File: config.mk
export PLATFORM = ihp-sg13g2
export DESIGN_NAME = debounce_switch_bank
export DESIGN_NICKNAME = d
export VERILOG_FILES = /design/src/rtl/debounce_switch_bank.sv
export SDC_FILE = /design/constraint.sdc
export NUM_CORES = 1
export LEC_CHECK = 0
export ABC_AREA = 1
export BUFFER_PORTS_ARGS = -buffer_cell sg13g2_buf_2
export CAP_MARGIN = 30
export CORE_MARGIN = 35
export CORE_UTILIZATION = 25
export DETAILED_ROUTE_END_ITERATION = 6
export SYNTH_ARGS = -nofsm -noshare
export SYNTH_HDL_FRONTEND = slang
export SYNTH_SLANG_ARGS = --single-unit
export TNS_END_PERCENT = 10
File: constraint.sdc
create_clock -name i_Clk -period 1.89 [get_ports i_Clk]
set_clock_uncertainty 0.1 [all_clocks]
set_input_delay 0.189 -clock i_Clk [delete_from_list [all_inputs] [get_ports i_Clk]]
set_output_delay 0.189 -clock i_Clk [all_outputs]
set_load 0.02 [all_outputs]
File: src/rtl/debounce_switch_bank.sv
// Switch-bank debouncer: synchronizes raw switch inputs, qualifies each level
// change over DEBOUNCE_LIMIT consecutive stable cycles, and emits clean levels,
// one-cycle rise/fall pulses and a derived enable/select pair for the blinkers
// and the LED output mux.
module debounce_switch_bank #(
   parameter int NUM_SWITCHES   = 4,
   parameter int DEBOUNCE_LIMIT = 250000
) (
   input  logic                            i_Clk,
   input  logic                            i_Rst,
   input  logic [NUM_SWITCHES-1:0]         i_Switch,
   output logic [NUM_SWITCHES-1:0]         o_Switch,
   output logic [NUM_SWITCHES-1:0]         o_Rise,
   output logic [NUM_SWITCHES-1:0]         o_Fall,
   output logic                            o_Enable,
   output logic [$clog2(NUM_SWITCHES)-1:0] o_Select
);

   localparam int CNT_W = $clog2(DEBOUNCE_LIMIT);
   localparam int SEL_W = $clog2(NUM_SWITCHES);
   localparam logic [CNT_W-1:0] CNT_MAX = CNT_W'(DEBOUNCE_LIMIT - 1);

   logic [NUM_SWITCHES-1:0] sync_1;
   logic [NUM_SWITCHES-1:0] sync_2;
   logic [CNT_W-1:0]        cnt [NUM_SWITCHES];

   // Two-flop synchronizer on every raw switch input.
   always_ff @(posedge i_Clk or posedge i_Rst) begin
      if (i_Rst) begin
         sync_1 <= '0;
         sync_2 <= '0;
      end else begin
         sync_1 <= i_Switch;
         sync_2 <= sync_1;
      end
   end

   // Per-channel qualification: any agreement with the accepted level restarts
   // the count; the terminal count accepts the new level and fires one pulse.
   always_ff @(posedge i_Clk or posedge i_Rst) begin
      if (i_Rst) begin
         o_Switch <= '0;
         o_Rise   <= '0;
         o_Fall   <= '0;
         for (int k = 0; k < NUM_SWITCHES; k++) begin
            cnt[k] <= '0;
         end
      end else begin
         o_Rise <= '0;
         o_Fall <= '0;
         for (int k = 0; k < NUM_SWITCHES; k++) begin
            if (sync_2[k] == o_Switch[k]) begin
               cnt[k] <= '0;
            end else if (cnt[k] == CNT_MAX) begin
               cnt[k]      <= '0;
               o_Switch[k] <= sync_2[k];
               o_Rise[k]   <= sync_2[k];
               o_Fall[k]   <= ~sync_2[k];
            end else begin
               cnt[k] <= cnt[k] + 1'b1;
            end
         end
      end
   end

   assign o_Enable = |o_Switch;

   // Fixed-priority encoder: scanning downward lets bit 0 win last.
   always_comb begin
      o_Select = '0;
      for (int k = NUM_SWITCHES - 1; k >= 0; k--) begin
         if (o_Switch[k]) begin
            o_Select = SEL_W'(k);
         end
      end
   end

endmodule

==> results.json <==
{
  "maxCapViolations": 0,
  "synth-main-ff-cell": "dfrbpq_1",
  "viasPerCell": 5.99,
  "io_buffers": 20,
  "grt_pass1_wl_um": 18400,
  "period_share": 0.920,
  "setup_viol": 0,
  "n_tap_cell": 0,
  "synth.avg_cell_area_um2": 16.7,
  "drive_above_1_share": 0.130,
  "via_count": 3080,
  "syn_inst": 447,
  "cts_max_level": 4,
  "clk_latency_ns": 0.29,
  "finalNonFillerCells": 514,
  "grt-ovfl-total": 0,
  "n_antenna_cell": 0,
  "grt_pass1_vias": 3124,
  "critPathArrivalTime_ns": 1.81,
  "layout_common_cells": "dfrbpq_1 (92), nor2_1 (87), inv_1 (70)",
  "cts_tree": "done",
  "hpwl_um": 8580,
  "metal2_usage": 0.0681,
  "fin_util": 0.302,
  "synth-simple-area-share": 0.326,
  "metal4_usage": 0,
  "core-area_um2": 28700,
  "worstPathRequired_ns": 1.96,
  "crit_path_end_kind": "flip-flop",
  "rows": 44,
  "totalWireLength_um": 11300,
  "drc_errors": 0,
  "synth_warnings": 1,
  "yosysSeqAreaShare": 0.604,
  "max-clock-path-buffers": 2,
  "grt.total_usage": 0.0266,
  "gr-usage-metal3": 0.0411,
  "clk_pin_slew_ns": 0.03,
  "final_common_cell": "dfrbpq_1",
  "synthXorXnorAreaFrac": 0.00389,
  "synth_seq_cells": 92,
  "internal-power_mw": 3.95,
  "antenna_found_initial": 0,
  "cts_buffers": 17,
  "combinationalPowerShare": 0.017,
  "pwr-share-seq": 0.581,
  "postRouteAntennaNets": 0,
  "max_freq_mhz": 575,
  "p_sw_frac": 0.139,
  "post-route-min-period_ns": 1.74,
  "ir_drop_mv": 7.53,
  "gp_congestion": 0.467,
  "relSlewSlack": 0.867,
  "drv_fanout": 1,
  "die_x_um": 243,
  "violations": "fanout limit",
  "status": "finished, violations left",
  "syn_area_um2": 7460,
  "wire_per_inst_um": 22.0,
  "drv_slew": 0,
  "timing.final.ws_setup_ns": 0.151,
  "pin_count": 21,
  "p_leak_nw": 1300,
  "crit_fanout": 5,
  "synthMuxAreaShare": 0,
  "hold_ws_ns": 0.0426,
  "hp-class": "in2async",
  "first_pass_iters": 4,
  "synth_compound_area_frac": 0.0109,
  "cts_root_buffer": "buf_8",
  "busiest_layer": "Metal2",
  "clock-sinks": 92,
  "tightest_slew_ns": 0.333,
  "worstSetupPathType": "reg2reg",
  "synth_comb_area_leader": "simple AND/OR/NAND/NOR gates",
  "pwr-share-clk": 0.402,
  "dieArea_um2": 58900,
  "grt_max_degree": 17,
  "start_util": 0.260,
  "rsz0062_at_grt": "true",
  "area_growth_pct": 16.0,
  "die_y_um": 243,
  "dp_cells": 485,
  "place_ws_ns": 0.131,
  "start_kind": "flip-flop",
  "switching_power_uw": 637,
  "syn-num-nets": 453,
  "yosysUniqueCellTypes": 21,
  "dr.first_iter.drc_count": 144,
  "finalHoldViolCount": 0,
  "power_density_nw_per_um2": 531,
  "final_net_count": 518
}
==> cell usage after synthesis, types with 2 or more instances <==
cell type	instances	share of area
a21oi_1	3	0.0036
nand2b_1	6	0.0073
xnor2_1	2	0.0039
inv_1	67	0.049
nor3_2	12	0.026
nand2_2	5	0.0073
dfrbpq_1	92	0.60
nor3_1	67	0.081
nand3_1	7	0.0085
buf_1	4	0.0039
nor4_1	10	0.015
nor2b_2	2	0.0034
o21ai_1	6	0.0073
nand4_1	21	0.031
nand2_1	27	0.026
nor2b_1	21	0.026
nor2_2	5	0.0073
nor2_1	87	0.085
==> power groups by stage <==
stage,logic [mW],registers (mW),clock network [mW]
floorplan,0.0482,2.69,0
global placement,0.0740,2.69,0
detailed placement,0.0748,2.69,0
CTS,0.0810,2.67,1.88
global route,0.0893,2.67,1.96
finish,0.0788,2.67,1.84
==> routing by layer <==
metal,wire [um],up-vias
Metal4,136,0
Metal5,0,-
Metal3,4770,26
Metal1,-,1665
Metal2,6400,1389
==> logic make-up (layout without fill, tap and decap cells) <==
| logic type | count (synthesis) | after routing |
|---|---|---|
| xor gates and xnor gates | 2 | 2 |
| buffers and inverters | 72 | 139 |
| AOI/OAI and AO/OA | 9 | 9 |
| DFF | 92 | 92 |
| and+or+nand+nor | 272 | 272 |
==> sequential cells by signal, summed over array words and instances, names as in the netlist <==
signal and cells:
o_Rise 4, o_Fall 4, sync_2 4, o_Switch 4
sync_1 4, cnt 72
==> critical path, cell delays in order (launching register included) <==
cell and delay [ns]:
dfrbpq_1 0.20, nand2_2 0.07, nor3_2 0.14, nand4_1 0.21, nor3_2 0.16, nand4_1 0.22
nor3_2 0.18, nand3_1 0.16, nand2b_1 0.07, nor2b_1 0.10
==> cell type report <==
type,count,area [um2]
Clock inverter,4,21.8
Fill cell,1867,20000
Clock buffer,17,749
Timing Repair Buffer,50,448
Inverter,68,385
Sequential cell,92,4510
Multi-Input combinational cell,283,2540
==> final timing paths <==
path	start	slack, ns	endpoint	cells after the start
max	cnt[0]$_DFF_PP0_	0.15	cnt[17]$_DFF_PP0_	9
max reg2reg	cnt[0]$_DFF_PP0_	0.15	cnt[17]$_DFF_PP0_	9
min in group i_Clk	sync_1[3]$_DFF_PP0_	0.09	sync_2[3]$_DFF_PP0_	0
min reg2reg	sync_1[3]$_DFF_PP0_	0.09	sync_2[3]$_DFF_PP0_	0
max in group asynchronous	i_Rst	1.10	o_Rise[0]$_DFF_PP0_	5
min	i_Rst	0.04	sync_2[0]$_DFF_PP0_	2
==> timing repair <==
| item | 4_1_cts | 5_1_grt |
|---|---|---|
| resized for setup | 0 | 0 |
| setup buffers | 0 | 4 |
| hold buffers | 4 | 0 |
| endpoints found under the setup margin | 0 | 7 |
| hold endpoints to repair | 4 | 0 |
==> metrics by stage <==
stage               total power [mW]  instance area, um2  setup TNS (ns)
floorplan                       2.74                7460               0
global placement                2.76                7780               0
detailed placement              2.77                7780               0
CTS                             4.62                8610               0
global route                    4.72                8650         -0.0294
finish                          4.59                8650               0
No activity file was read; power rests on OpenSTA's default activity.
